==> config.mk <==
export PLATFORM = ihp-sg13g2
export DESIGN_NAME = adaptive_traffic_controller
export DESIGN_NICKNAME = d
export VERILOG_FILES = /design/src/rtl/adaptive_traffic_controller.sv
export SDC_FILE = /design/constraint.sdc
export NUM_CORES = 1
export LEC_CHECK = 0
export ABC_AREA = 1
export BUFFER_PORTS_ARGS = -buffer_cell sg13g2_buf_2
export CORE_AREA = 17 17 80 83
export CTS_BUF_LIST = sg13g2_buf_4
export DETAILED_ROUTE_END_ITERATION = 12
export DIE_AREA = 0 0 97 100
export PLACE_DENSITY_LB_ADDON = 0.3
export SLEW_MARGIN = 5
export SYNTH_ARGS = -nofsm -noshare
export SYNTH_HDL_FRONTEND = slang
export SYNTH_SLANG_ARGS = --single-unit
==> constraint.sdc <==
create_clock -name clk -period 3.95 [get_ports clk]
set_clock_uncertainty 0.15 [all_clocks]
set_input_delay 0.79 -clock clk [delete_from_list [all_inputs] [get_ports clk]]
set_output_delay 0.79 -clock clk [all_outputs]
set_load 0.005 [all_outputs]
==> src/rtl/adaptive_traffic_controller.sv <==
// Two-road (NS/EW) intersection sequencer with programmable phase lengths,
// all-red clearance, latched pedestrian service, emergency preemption and
// night flash. Every output is a register, and phase mirrors the state register.
//
// Handshake note: the block has no valid/ready handshakes. ped_req is a
// level that is sampled on every rising edge and latched into ped_pending.
// emerg_req and flash_mode are levels that are sampled on every rising edge.
module adaptive_traffic_controller #(
  parameter int GREEN_TICKS  = 8,
  parameter int YELLOW_TICKS = 3,
  parameter int ALLRED_TICKS = 2,
  parameter int PED_TICKS    = 5,
  parameter int FLASH_TICKS  = 4,
  parameter int CNT_W        = 8
) (
  input  logic       clk,
  input  logic       reset,
  input  logic       ped_req,
  input  logic       emerg_req,
  input  logic       emerg_dir,
  input  logic       flash_mode,
  output logic [1:0] ns_light,
  output logic [1:0] ew_light,
  output logic       ped_walk,
  output logic       ped_pending,
  output logic [2:0] phase
);

  typedef enum logic [2:0] {
    S_NS_G  = 3'd0,
    S_NS_Y  = 3'd1,
    S_AR1   = 3'd2,
    S_EW_G  = 3'd3,
    S_EW_Y  = 3'd4,
    S_AR2   = 3'd5,
    S_PED   = 3'd6,
    S_FLASH = 3'd7
  } state_t;

  localparam logic [1:0] L_RED    = 2'b00;
  localparam logic [1:0] L_YELLOW = 2'b01;
  localparam logic [1:0] L_GREEN  = 2'b10;
  localparam logic [1:0] L_OFF    = 2'b11;

  // Timer reload values: a phase dwells TICKS cycles, so the timer counts TICKS-1 down to 0.
  localparam logic [CNT_W-1:0] LD_GREEN  = CNT_W'(GREEN_TICKS - 1);
  localparam logic [CNT_W-1:0] LD_YELLOW = CNT_W'(YELLOW_TICKS - 1);
  localparam logic [CNT_W-1:0] LD_ALLRED = CNT_W'(ALLRED_TICKS - 1);
  localparam logic [CNT_W-1:0] LD_PED    = CNT_W'(PED_TICKS - 1);
  localparam logic [CNT_W-1:0] LD_FLASH  = CNT_W'(FLASH_TICKS - 1);
  localparam logic [CNT_W-1:0] ONE       = CNT_W'(1);

  state_t           state, state_next;
  logic [CNT_W-1:0] timer, timer_next;
  logic             flash_on, flash_on_next;     // 1 = yellow half of flash, 0 = dark half
  logic             ped_ret_ew, ped_ret_ew_next; // green to resume after a walk phase
  logic             ped_pending_next;
  logic [1:0]       ns_next, ew_next;
  logic             walk_next;
  logic             timer_zero;
  state_t           wanted_green;

  assign timer_zero   = (timer == '0);
  assign wanted_green = emerg_dir ? S_EW_G : S_NS_G;
  assign phase        = state;

  // Next-state and timer logic, which includes emergency, flash and pedestrian arbitration
  always_comb begin
    state_next      = state;
    timer_next      = timer_zero ? timer : timer - ONE;
    flash_on_next   = flash_on;
    ped_ret_ew_next = ped_ret_ew;
    case (state)
      S_NS_G: begin
        if (emerg_req && !emerg_dir) begin
          timer_next = LD_GREEN;            // wanted direction already green: hold
        end else if ((emerg_req && emerg_dir) || timer_zero) begin
          state_next = S_NS_Y;
          timer_next = LD_YELLOW;
        end
      end
      S_EW_G: begin
        if (emerg_req && emerg_dir) begin
          timer_next = LD_GREEN;
        end else if ((emerg_req && !emerg_dir) || timer_zero) begin
          state_next = S_EW_Y;
          timer_next = LD_YELLOW;
        end
      end
      S_NS_Y: begin
        if (timer_zero) begin
          state_next = S_AR1;
          timer_next = LD_ALLRED;
        end
      end
      S_EW_Y: begin
        if (timer_zero) begin
          state_next = S_AR2;
          timer_next = LD_ALLRED;
        end
      end
      S_AR1, S_AR2: begin
        if (timer_zero) begin
          if (emerg_req) begin
            state_next = wanted_green;
            timer_next = LD_GREEN;
          end else if (flash_mode) begin
            state_next    = S_FLASH;
            timer_next    = LD_FLASH;
            flash_on_next = 1'b1;
          end else if (ped_pending) begin
            state_next      = S_PED;
            timer_next      = LD_PED;
            ped_ret_ew_next = (state == S_AR1);
          end else begin
            state_next = (state == S_AR1) ? S_EW_G : S_NS_G;
            timer_next = LD_GREEN;
          end
        end
      end
      S_PED: begin
        if (timer_zero) begin
          if (emerg_req) state_next = wanted_green;
          else           state_next = ped_ret_ew ? S_EW_G : S_NS_G;
          timer_next = LD_GREEN;
        end
      end
      S_FLASH: begin
        if (timer_zero) begin
          if (emerg_req || (!flash_on && !flash_mode)) begin
            state_next = S_AR2;
            timer_next = LD_ALLRED;
          end else begin
            flash_on_next = !flash_on;
            timer_next    = LD_FLASH;
          end
        end
      end
      default: begin
        state_next = S_NS_G;
        timer_next = LD_GREEN;
      end
    endcase
  end

  // Pedestrian latch: any request sets it, entering the walk phase clears it
  always_comb begin
    ped_pending_next = ped_req || (ped_pending && !((state != S_PED) && (state_next == S_PED)));
  end

  // Signal-head decode of the upcoming state so the heads are registered with it
  always_comb begin
    ns_next   = L_RED;
    ew_next   = L_RED;
    walk_next = 1'b0;
    case (state_next)
      S_NS_G:  ns_next = L_GREEN;
      S_NS_Y:  ns_next = L_YELLOW;
      S_EW_G:  ew_next = L_GREEN;
      S_EW_Y:  ew_next = L_YELLOW;
      S_PED:   walk_next = 1'b1;
      S_FLASH: begin
        ns_next = flash_on_next ? L_YELLOW : L_OFF;
        ew_next = flash_on_next ? L_YELLOW : L_OFF;
      end
      default: ;
    endcase
  end

  // State, timer and output registers, which reset to the start of NS green
  always_ff @(posedge clk) begin
    if (reset) begin
      state       <= S_NS_G;
      timer       <= LD_GREEN;
      flash_on    <= 1'b0;
      ped_ret_ew  <= 1'b0;
      ped_pending <= 1'b0;
      ns_light    <= L_GREEN;
      ew_light    <= L_RED;
      ped_walk    <= 1'b0;
    end else begin
      state       <= state_next;
      timer       <= timer_next;
      flash_on    <= flash_on_next;
      ped_ret_ew  <= ped_ret_ew_next;
      ped_pending <= ped_pending_next;
      ns_light    <= ns_next;
      ew_light    <= ew_next;
      ped_walk    <= walk_next;
    end
  end

endmodule

**Yosys cells after proc, flatten, opt, wreduce, memory -nomap -nowiden**

Index checks and enable logic that the tools add are counted.

- Register bits: 19
- Bits of input ports: 6
- Output and inout port bits: 9
- Word-level logic and storage cells: 85

- Add/subtract/negate cells: 1
- Equal/unequal tests: 13
- Mux-type cells: 42
- Bitwise gates (word level): 2
- Reductions and logical operators: 19

Operators by type and width:

| kind | count |
|---|---|
| two-way mux 8 bit | 9 |
| one-hot mux 8 bit (6 select lines) | 1 |
| two-way mux 3 bit | 15 |
| equality test 3 bit (second input constant) | 7 |
| one-hot mux 3 bit (7 select lines) | 1 |
| two-way mux 2 bit | 7 |
| one-hot mux 2 bit (3 select lines) | 2 |
| equality test 3 x 2 -> 1 bit (second input constant) | 3 |
| logical NOT 8 bit | 1 |
| subtractor 8 x 1 -> 8 bit (second input constant) | 1 |
| equality test 3 x 1 -> 1 bit (second input constant) | 2 |
| logical NOT 3 bit | 2 |
| two-way mux 1 bit | 6 |
| logical AND 1 bit | 5 |
| AND reduction 5 bit | 1 |
| logical NOT 1 bit | 4 |
| logical OR 1 bit | 4 |
| OR reduction 2 bit | 2 |
| inequality test 3 bit (second input constant) | 1 |
| NOT 1 bit | 2 |
| one-hot mux 1 bit (2 select lines) | 1 |

**Depth between registers and ports, before layout**

Gate-level depths: netlist of run 1.

- Word-level depth: 12
- Depth in mapped cells: 16
- Gate-level depth less buffers: 16

**Worst setup path after synthesis of run 1**

OpenSTA, ideal clock, no wires.

- Path type: input port to flip-flop
- From: in emerg_req
- To: reg ped_pending
- Library setup time: 126 ps
- Arrival: 1652 ps
- Required time: 3674 ps
- Slack: 2021 ps
- Stages on the path: 14
- Path buffers: 0
- Cells stage by stage: inv_1 > nor2_1 > inv_1 > nand2_1 > nor2_1 > nor2_1 > nand2_1 > nand2_1 > nand2_2 > nor2_2 > nor2_2 > nand3_1 > nand2_1 > a21oi_1

- Longest elaborated chain between the ends: 10
- Elaborated cells between the ends (all ways): 21
- Those cells by class: 1 x eq/ne; 11 x mux; 9 x reduce/logical

RTL lines:

| item | line | RTL |
|---|---|---|
| start: declaration | 19 | `input logic emerg_req,` |
| logical AND 1 bit, on equally long branches | - |  |
| logical OR 1 bit, on equally long branches | 85, 77 |  |
| two-way mux 3 bit, on equally long branches | 85, 77 |  |
| two-way mux 3 bit, on equally long branches | 83, 75 |  |
| one-hot mux 3 bit (7 select lines) (*) | 73 | `case (state)` |
| equality test 3 bit (*) | 148 | `ped_pending_next = ped_req \|\| (ped_pending && !((state != S_PED) && (state_next == S_PED)));` |
| logical AND 1 bit (*) | 148 |  |
| logical NOT 1 bit (*) | 148 |  |
| logical AND 1 bit (*) | 148 |  |
| logical OR 1 bit (*) | 148 |  |
| end signal: assignment | 186 | `ped_pending <= ped_pending_next;` |
| end: declaration | 25 | `output logic ped_pending,` |

Mark *: on every way between the ends. The rest lies on a longest branch, timed or not.
A chain may end at the register's enable or synchronous reset.

**Final worst setup path of run 1**

Same ends and word-level chain as after synthesis.

==> flow_metrics.tcl, run 1 <==
set metrics [dict create \
    cap_violations 0 \
    relSlewSlack_pct 84.6 \
    finalHoldViolations 0 \
    synth_comb_area_leader "simple AND/OR/NAND/NOR gates" \
    r2r_end "ped_pending" \
    r2r_slack_ns 1.87 \
    drv_fanout 0 \
    clk_root_buffer_cell "buf_4" \
    stdcell_area_um2 2520 \
    min_from "timer[4]" \
    powerDensity_nw_per_um2 161 \
    taps 0 \
    cts_tree "built" \
    placed_area_um2 2440 \
    rows 16 \
    worstMarginPinSlew_ns 0.385 \
    yosysTopAreaCellShare_pct 42.6 \
    cts_htree_levels 2 \
    top_layer "Metal4" \
    cp_common_cell "nand2_1" \
    wl_mm 4.02 \
    hold_ws_ns 0.154 \
    fin_setup_tns_ns 0 \
    cts_made_buffers 5 \
    power.total_w 0.000407 \
    grt_max_degree 9 \
    dieWidth_um 97 \
    rsz0062_at_grt "no" \
    yosysSeqAreaShare_pct 42.6 \
    first_pass_iters 4 \
    area_delta_synth_final_pct 15.4 \
    synth-simple-area-share_pct 36.6 \
    start_kind "input pin" \
    synthCells 165 \
    metal3_length_mm 1.45 \
    ys_types 25 \
    slew_viol_final 0 \
    wl_metal2_mm 2.26 \
    wl_metal4_um 302 \
    grt-ovfl-total 0 \
    wl_per_cell_um 19.8 \
    synth_area_leaders "dfrbpq_1, nand2_1, nor2_1" \
    ir_drop_v 0.00174 \
    p_leak_nw 85.7 \
    io_pins 15 \
    diodes 0 \
    gp_congestion 0.474 \
    fin_crit_ns 2.08 \
    avgViaCountPerCell 5.78 \
    grt_usage_pct 6.66 \
    cp_max_fo 8 \
    postCtsResizedCells 0 \
    cp-end-kind "flop" \
    layout_common_cells "nand2_1, nor2_1, inv_1, dfrbpq_1, tiehi" \
    setup_viol 0 \
    cts_hold_buf 0 \
    initial_core_util_pct 57.8 \
    vias 1173 \
    antenna_found_initial 0 \
    ant_nets 0 \
    required_ns 3.86 \
    criticalPathCategory "in2reg" \
    drt_first_iter_violations 139 \
    cts_setup_buffers 0 \
    grt_pass1_vias 1144 \
    clk-insertion-delay-late_ns 0.19 \
    syn_area_per_cell_um2 13.2 \
    grt_pass1_wl_mm 6.85 \
    io_buffers 14 \
    synth_flop_cell "dfrbpq_1" \
    max_stage_delay_ns 0.15 \
    drive_above_1_share_pct 13.3 \
    netlist_area_um2 2180 \
    dp_hpwl_mm 3.08 \
    die_h_um 100 \
    drcViolationCount 0 \
    synth_top_area_cell "dfrbpq_1" \
    dieArea_um2 9700 \
    cp_cell_sequence "buf_2 > inv_1 > nor2_1 > inv_1 > nand2_1 > nor2_1 > nor2_1 > nand2_1 > nand2_1 > nand2_2 > nor2_2 > nor2_2 > nand3_1 > nand2_1 > a21oi_1" \
    synth_xor_area_share_pct 3.99 \
    r2r-start "timer[0]" \
    cp-endpoint "ped_pending" \
    status "finished, final reports clean" \
    nNetsFinal 210 \
    final_common_cell "nand2_1" \
    synth-compound-area-share_pct 10.3 \
    r2r_cells 10 \
    crit_start "emerg_req" \
    arrival_ns 1.99 \
    clk_pin_slew_ns 0.04 \
    hold_class "reg2reg" \
    crit_slowest_cell "nor2_1" \
    clock.fmax_mhz 481 \
    ys_warn_count 1 \
    ctsLongestPathBuffers 2 \
    coreArea_um2 3770 \
    min_period_over_period_pct 52.6 \
    clkSinkCount 19 \
    ys_ff_latch 19 \
    synth.mux.area_fraction_pct 0 \
    fill_cells 209 \
]
-- through the flow --
stage,utilization (%),instances,worst slack (ns)
after floorplan,-,183,2.02
after global placement,64.7,197,1.84
after detailed placement,64.7,197,1.75
after CTS,66.7,203,1.88
after global routing,66.7,203,1.61
final,66.7,203,1.87
-- report_power, final --
group          total (W)  internal, W  switching, W
combinational  0.0000448    0.0000172     0.0000275
sequential      0.000272     0.000267    0.00000411
clock          0.0000903    0.0000472     0.0000430
-- worst max-delay path, delay by kind of cell --
family                 cells  cell delay, ns
AOI/OAI and AO/OA          1            0.07
and+or+nand+nor           11            0.81
buffers and inverters      3            0.31
-- area by class of cell --
type | instances | area, um2 | share of cell area, %
Clock inverter | 1 | 5.44 | 0.216
Timing Repair Buffer | 16 | 142 | 5.62
Sequential cell | 19 | 931 | 37.0
Multi-Input combinational cell | 121 | 1110 | 44.1
Tie cell | 19 | 138 | 5.48
Inverter | 22 | 120 | 4.76
Clock buffer | 5 | 72.6 | 2.88
-- cells in the mapped netlist, types with 2 or more instances --
cell      instances
buf_1             2
a21o_1            3
xnor2_1           3
nor3_1            7
nor2b_1           3
nand2b_1          3
nor4_1            2
dfrbpq_1         19
xor2_1            3
nor2_2            4
a21oi_1           8
nand3_1          11
nor2_1           24
nand2_1          26
inv_1            22
nand3b_1          3
o21ai_1          11
nand4_1           3
nand2_2           2
-- logic make-up (layout without fill, tap and decap cells) --
family / after synthesis / in the layout
AND/OR/NAND/NOR: 92 / 92
buffers and inverters: 24 / 44
AO/OA/AOI/OAI: 23 / 23
flip-flops: 19 / 19
XOR/XNOR: 6 / 6
other: 1 / 19
-- sequential cells by signal (all words and copies together), names as in the netlist --
signal and cells:
ew_light 2, flash_on 1, ns_light 2, ped_pending 1
ped_ret_ew 1, ped_walk 1, phase 3, timer 8
-- worst min-delay path by stage --
| stage | cells after the start | to |
|---|---|---|
| 6_report | 2 | timer[4] |
| 5_1_grt | 2 | timer[4] |
| 4_1_cts | 2 | timer[4] |
| 3_5_place_dp | 2 | timer[4] |
| 3_3_place_gp | 2 | timer[4] |
| 2_1_floorplan | 2 | ped_ret_ew |
-- layer usage --
layer   track usage, %  up-vias
Metal4           0.479        0
Metal2            20.0      503
Metal5               0        -
Metal3            8.13       63
Metal1               -      607
(Power assumes the default switching activity.)
==> inputs of run 2 (changes only) <==
CORE_AREA = unset   (was 17 17 80 83)
CORE_MARGIN = 17   (was unset)
CORE_UTILIZATION = 54   (was unset)
DIE_AREA = unset   (was 0 0 97 100)
clock period = 1.9 ns   (was 3.95 ns; I/O delays follow)
==> run 2 against run 1 <==
Hold slack improved by 0.014 ns. Cell count increased by 3.9%. Setup slack got worse by 1.7 ns. Clock-buffer cell count unchanged. First-iteration DRC count increased by 14%. Clock power increased by 120%. Highest routed layer unchanged. Utilization increased by 1.2 points. Total power increased by 110%. Cell area increased by 2.5%. Critical path depth decreased by 2. Sequential share of layout area decreased by 0.91 points.
==> flow_metrics.tcl, run 2 (synthesis results as in run 1) <==
set metrics [dict create \
    arrival_ns 1.67 \
    dieWidth_um 97.6 \
    multi_input_area_um2 1110 \
    nNetsFinal 218 \
    top_register "timer" \
    io_pins 15 \
    largest_reg_flops 8 \
    seq_power_share_pct 66.2 \
    avgViaCountPerCell 5.58 \
    cp-end-kind "flop" \
    diodes 0 \
    setup_ws_ns 0.149 \
    initial_core_util_pct 57.4 \
    wl_per_cell_um 19.2 \
    r2r-start "timer[0]" \
    antenna_found_initial 0 \
    min_period_over_period_pct 92.2 \
    power_frac_clock_pct 22.8 \
    switchingPower_w 0.000161 \
    fin_setup_tns_ns 0 \
    fill_cells 212 \
    clock.fmax_mhz 571 \
    grt_usage_pct 6.78 \
    cp_max_fo 7 \
    wl_mm 4.06 \
    cts_made_buffers 5 \
    rsz0062_at_grt "no" \
    relSlewSlack_pct 88.8 \
    final_common_cell "nand2_1" \
    drv_fanout 0 \
    drive_above_1_share_pct 13.7 \
    clk_pin_slew_ns 0.05 \
    drcViolationCount 0 \
    clk-insertion-delay-late_ns 0.19 \
    slew_viol_final 0 \
    start_kind "flop" \
    rows 16 \
    required_ns 1.82 \
    cts_htree_levels 2 \
    status "finished, final reports clean" \
    vias 1177 \
    ant_nets 0 \
    layout_common_cells "nand2_1, inv_1, nor2_1, dfrbpq_1, tiehi" \
    internal_power_w 0.000691 \
    ir_drop_v 0.00283 \
    min_from "timer[4]" \
    cts_tree "built" \
    first_pass_iters 4 \
    area_delta_synth_final_pct 18.3 \
    grt-ovfl-total 0 \
    io_buffers 14 \
    criticalPathCategory "reg2reg" \
    comb_power_share_pct 11.0 \
    grt_pass1_vias 1126 \
    gp_congestion 0.490 \
    powerDensity_nw_per_um2 330 \
    crit_start "timer[0]" \
    clk_root_buffer_cell "buf_4" \
    dieArea_um2 9520 \
    drt_first_iter_violations 159 \
    finalHoldViolations 0 \
    dp_hpwl_mm 3.30 \
    p_sw_share_pct 18.9 \
    cap_violations 0 \
    die_h_um 97.6 \
    clkSinkCount 19 \
    fin_crit_ns 1.75 \
    coreArea_um2 3800 \
    p_leak_nw 84.0 \
    grt_max_degree 9 \
    pre_cts_ws_ns 0.0965 \
    hold_class "reg2reg" \
    r2r_slack_ns 0.15 \
    grt_pass1_wl_mm 6.99 \
    final-seq-area_um2 931 \
    taps 0 \
    worstMarginPinSlew_ns 0.280 \
    setup_viol 0 \
    ctsLongestPathBuffers 2 \
]
-- run 2: cell types whose count changed in the layout (fill, tap and decap cells not counted) --
cell | previous run | this run
buf_1 | 2 | 9
buf_2 | 14 | 15
nor2_1 | 24 | 23
nor2_2 | 4 | 5
-- run 2: cell type report --
class	instances	share of cell area (%)
inverter	22	4.64
multi-input combinational	121	43.1
clock buffer	5	2.81
sequential	19	36.1
clock inverter	1	0.211
tie	19	5.34
timing repair buffer	24	7.80
-- run 2: final timing paths --
kind              depth (start not counted)           to
hold / removal                            2     timer[4]
hold reg to reg                           2     timer[4]
setup / recovery                         13  ped_pending
setup reg to reg                         13  ped_pending
-- run 2: power by group through the flow --
stage,registers (W),clock network (W),logic (W)
4_1_cts,0.000564,0.000198,0.0000920
3_3_place_gp,0.000570,0,0.0000881
3_5_place_dp,0.000571,0,0.0000916
5_1_grt,0.000565,0.000214,0.000107
2_1_floorplan,0.000569,0,0.0000640
6_report,0.000564,0.000195,0.0000934
-- run 2: critical path: stages, from the launching register on --
cell and delay [ns]:
dfrbpq_1 0.22, nor2_2 0.08, nand4_1 0.10, buf_2 0.11, nor3_2 0.12, nand2_2 0.15
nor2_1 0.15, nand2b_1 0.08, nand2_1 0.04, nor2_1 0.10, nor2_2 0.11, nand3_1 0.12
nand2_1 0.06, a21oi_1 0.05
-- run 2: repair_timing --
action	4_1_cts	5_1_grt
setup buffers	0	1
hold buffers	0	0
setup endpoints to repair	0	4
gates resized for setup	0	1
-- run 2: through the flow --
stage / hold slack (ns) / power (W) / utilization, % / cell area, um2 / std cells
floorplan: 0.126 / 0.000633 / - / 2310 / 183
global placement: 0.146 / 0.000658 / 65.5 / 2490 / 204
detailed placement: 0.148 / 0.000662 / 65.5 / 2490 / 204
CTS: 0.162 / 0.000854 / 67.6 / 2570 / 210
global route: 0.175 / 0.000886 / 67.9 / 2580 / 211
finish: 0.167 / 0.000852 / 67.9 / 2580 / 211
-- run 2: metal layers --
layer	share of wire [%]	track usage (%)	wire length (um)	up-vias
Metal2	56	20.1	2280	504
Metal3	38	8.63	1530	46
Metal4	6.1	0	249	0
Metal5	0	0	0	-
Metal1	-	-	-	627
==> inputs of run 3 (changes only) <==
CELL_PAD_IN_SITES_DETAIL_PLACEMENT = 1   (was unset)
CELL_PAD_IN_SITES_GLOBAL_PLACEMENT = 2   (was unset)
CORE_UTILIZATION = 34   (was 54)
CTS_CLUSTER_DIAMETER = 80   (was unset)
==> run 3 against run 2 <==
Critical path depth decreased by 1. Utilization decreased by 24 points. Cell area increased by 3.2%. Sequential power about the same. Clock power about the same. Non-clock buffer count increased by 10. Largest cell class unchanged. Largest power group unchanged.
==> flow_metrics.tcl, run 3 (synthesis results as in run 1) <==
set metrics [dict create \
    criticalPathCategory "reg2reg" \
    stdcell_area_um2 2670 \
    nNetsFinal 228 \
    cts_htree_levels 2 \
    taps 0 \
    grt_pass1_wl_mm 7.47 \
    fin_setup_tns_ns 0 \
    switchingPower_w 0.000162 \
    required_ns 1.83 \
    path_delay_family "simple AND/OR/NAND/NOR gates" \
    drcViolationCount 0 \
    diodes 0 \
    wl_per_cell_um 21.3 \
    gp_congestion 0.474 \
    r2r_end "ped_ret_ew" \
    min_from "timer[4]" \
    area_delta_synth_final_pct 22.1 \
    r2r_cells 12 \
    crit_slowest_cell "nor4_2" \
    initial_core_util_pct 36.2 \
    hold_class "reg2reg" \
    placed_area_um2 2480 \
    ctsLongestPathBuffers 2 \
    min_period_over_period_pct 91.1 \
    grt-ovfl-total 0 \
    r2r_slack_ns 0.17 \
    cts_tree "built" \
    clk-insertion-delay-late_ns 0.19 \
    arrival_ns 1.66 \
    dp_hpwl_mm 3.72 \
    p_sw_share_pct 19.0 \
    status "finished, final reports clean" \
    vias 1199 \
    powerDensity_nw_per_um2 321 \
    clk_root_buffer_cell "buf_4" \
    drt_first_iter_violations 74 \
    instances_no_fill 221 \
    cp_max_fo 6 \
    dieArea_um2 13000 \
    worstMarginPinSlew_ns 0.372 \
    dieWidth_um 114 \
    path_buf_inv 2 \
    wl_mm 4.70 \
    avgViaCountPerCell 5.43 \
    antenna_found_initial 0 \
    rows 20 \
    grt_usage_pct 5.20 \
    largest_reg_flops 8 \
    comb_power_share_pct 11.7 \
    io_pins 15 \
    cts_made_buffers 5 \
    relSlewSlack_pct 85.1 \
    internal_power_w 0.000693 \
    cp_common_cell "nor2_2" \
    start_kind "flop" \
    clock.fmax_mhz 578 \
    fin_crit_ns 1.73 \
    setup_viol 0 \
    cp_cell_sequence "nor2_2 > nand4_1 > nor4_2 > buf_1 > nand3_1 > buf_4 > nand2_2 > nor2_2 > nor2_2 > and3_1 > nand2_1 > nand2_1" \
    grt_pass1_vias 1223 \
    clk_pin_slew_ns 0.05 \
    min_path_cells 2 \
    clkSinkCount 19 \
    worstHoldEndpoint "timer[4]" \
    coreArea_um2 6020 \
    io_buffers 14 \
    cap_violations 0 \
    ant_nets 0 \
    ir_drop_v 0.00439 \
    max_stage_delay_ns 0.26 \
    power_frac_clock_pct 22.4 \
    drive_above_1_share_pct 14.0 \
    p_leak_nw 194 \
    final_common_cell "nand2_1" \
    r2r-start "timer[0]" \
    layout_common_cells "nand2_1, inv_1, nor2_1, dfrbpq_1, tiehi" \
    drv_fanout 0 \
    cts_hold_buf 0 \
    first_pass_iters 4 \
    die_h_um 114 \
    cp-end-kind "flop" \
    finalHoldViolations 0 \
    slew_viol_final 0 \
    seq_power_share_pct 65.9 \
    top_register "timer" \
    grt_max_degree 9 \
    dpl.cell_count 202 \
]
## run 3: cell count changes in the layout (fill, tap and decap cells not counted)
cell    before  now
buf_1        9   18
buf_4        5    6
nor2_1      23   22
nor2_2       5    6
## run 3: worst reg2reg max path, stage delays in order, from the launching register on
cell and delay [ns]:
dfrbpq_1 0.21, nor2_2 0.07, nand4_1 0.19, nor4_2 0.26, buf_1 0.13, nand3_1 0.08, buf_4 0.10, nand2_2 0.04
nor2_2 0.07, nor2_2 0.08, and3_1 0.14, nand2_1 0.06, nand2_1 0.03
## run 3: worst max path at each step
stage | startpoint | endpoint | slack, ns | cells after the start
final | timer[0] | ped_ret_ew | 0.17 | 12
after global routing | timer[0] | ped_pending | -0.006 | 12
after CTS | timer[0] | ns_light[0] | 0.12 | 10
after detailed placement | emerg_req | ped_pending | 0.03 | 15
after global placement | emerg_req | ped_pending | 0.06 | 15
after floorplan | timer[0] | ped_ret_ew | 0.26 | 10
## run 3: power groups by stage
stage	Sequential, W	Combinational [W]	Clock (W)
6_report	0.000564	0.000100	0.000192
5_1_grt	0.000565	0.000113	0.000215
2_1_floorplan	0.000569	0.0000640	0
3_5_place_dp	0.000570	0.0000943	0
3_3_place_gp	0.000570	0.0000927	0
4_1_cts	0.000564	0.0000951	0.000199
## run 3: metrics by stage
step	hold WS, ns	utilization (%)	power [W]	setup slack [ns]
final	0.160	44.2	0.000856	0.169
after floorplan	0.126	-	0.000633	0.258
after global placement	0.148	41.1	0.000663	0.0626
after detailed placement	0.152	41.1	0.000665	0.0267
after CTS	0.164	42.4	0.000858	0.121
after global routing	0.180	44.2	0.000893	-0.00649
## run 3: layout make-up
class                      count  area [um2]
timing repair buffer          34         281
clock inverter                 1        5.44
sequential                    19         931
fill                         461        3360
inverter                      22         120
tie                           19         138
clock buffer                   5        72.6
multi-input combinational    121        1120
## run 3: layer usage
metal   global-route usage [%]  part of all wire (%)  vias to the layer above  wire length [um]
Metal5                       0                  0.15                        -                 7
Metal4                       0                   1.6                        2                76
Metal3                    8.02                    39                       22              1850
Metal2                    13.4                    59                      528              2770
Metal1                       -                     -                      647                 -
## run 3: timing repair
action / in CTS / in global routing
setup endpoints to repair: 0 / 4
setup buffers: 0 / 13
gates resized for setup: 0 / 3
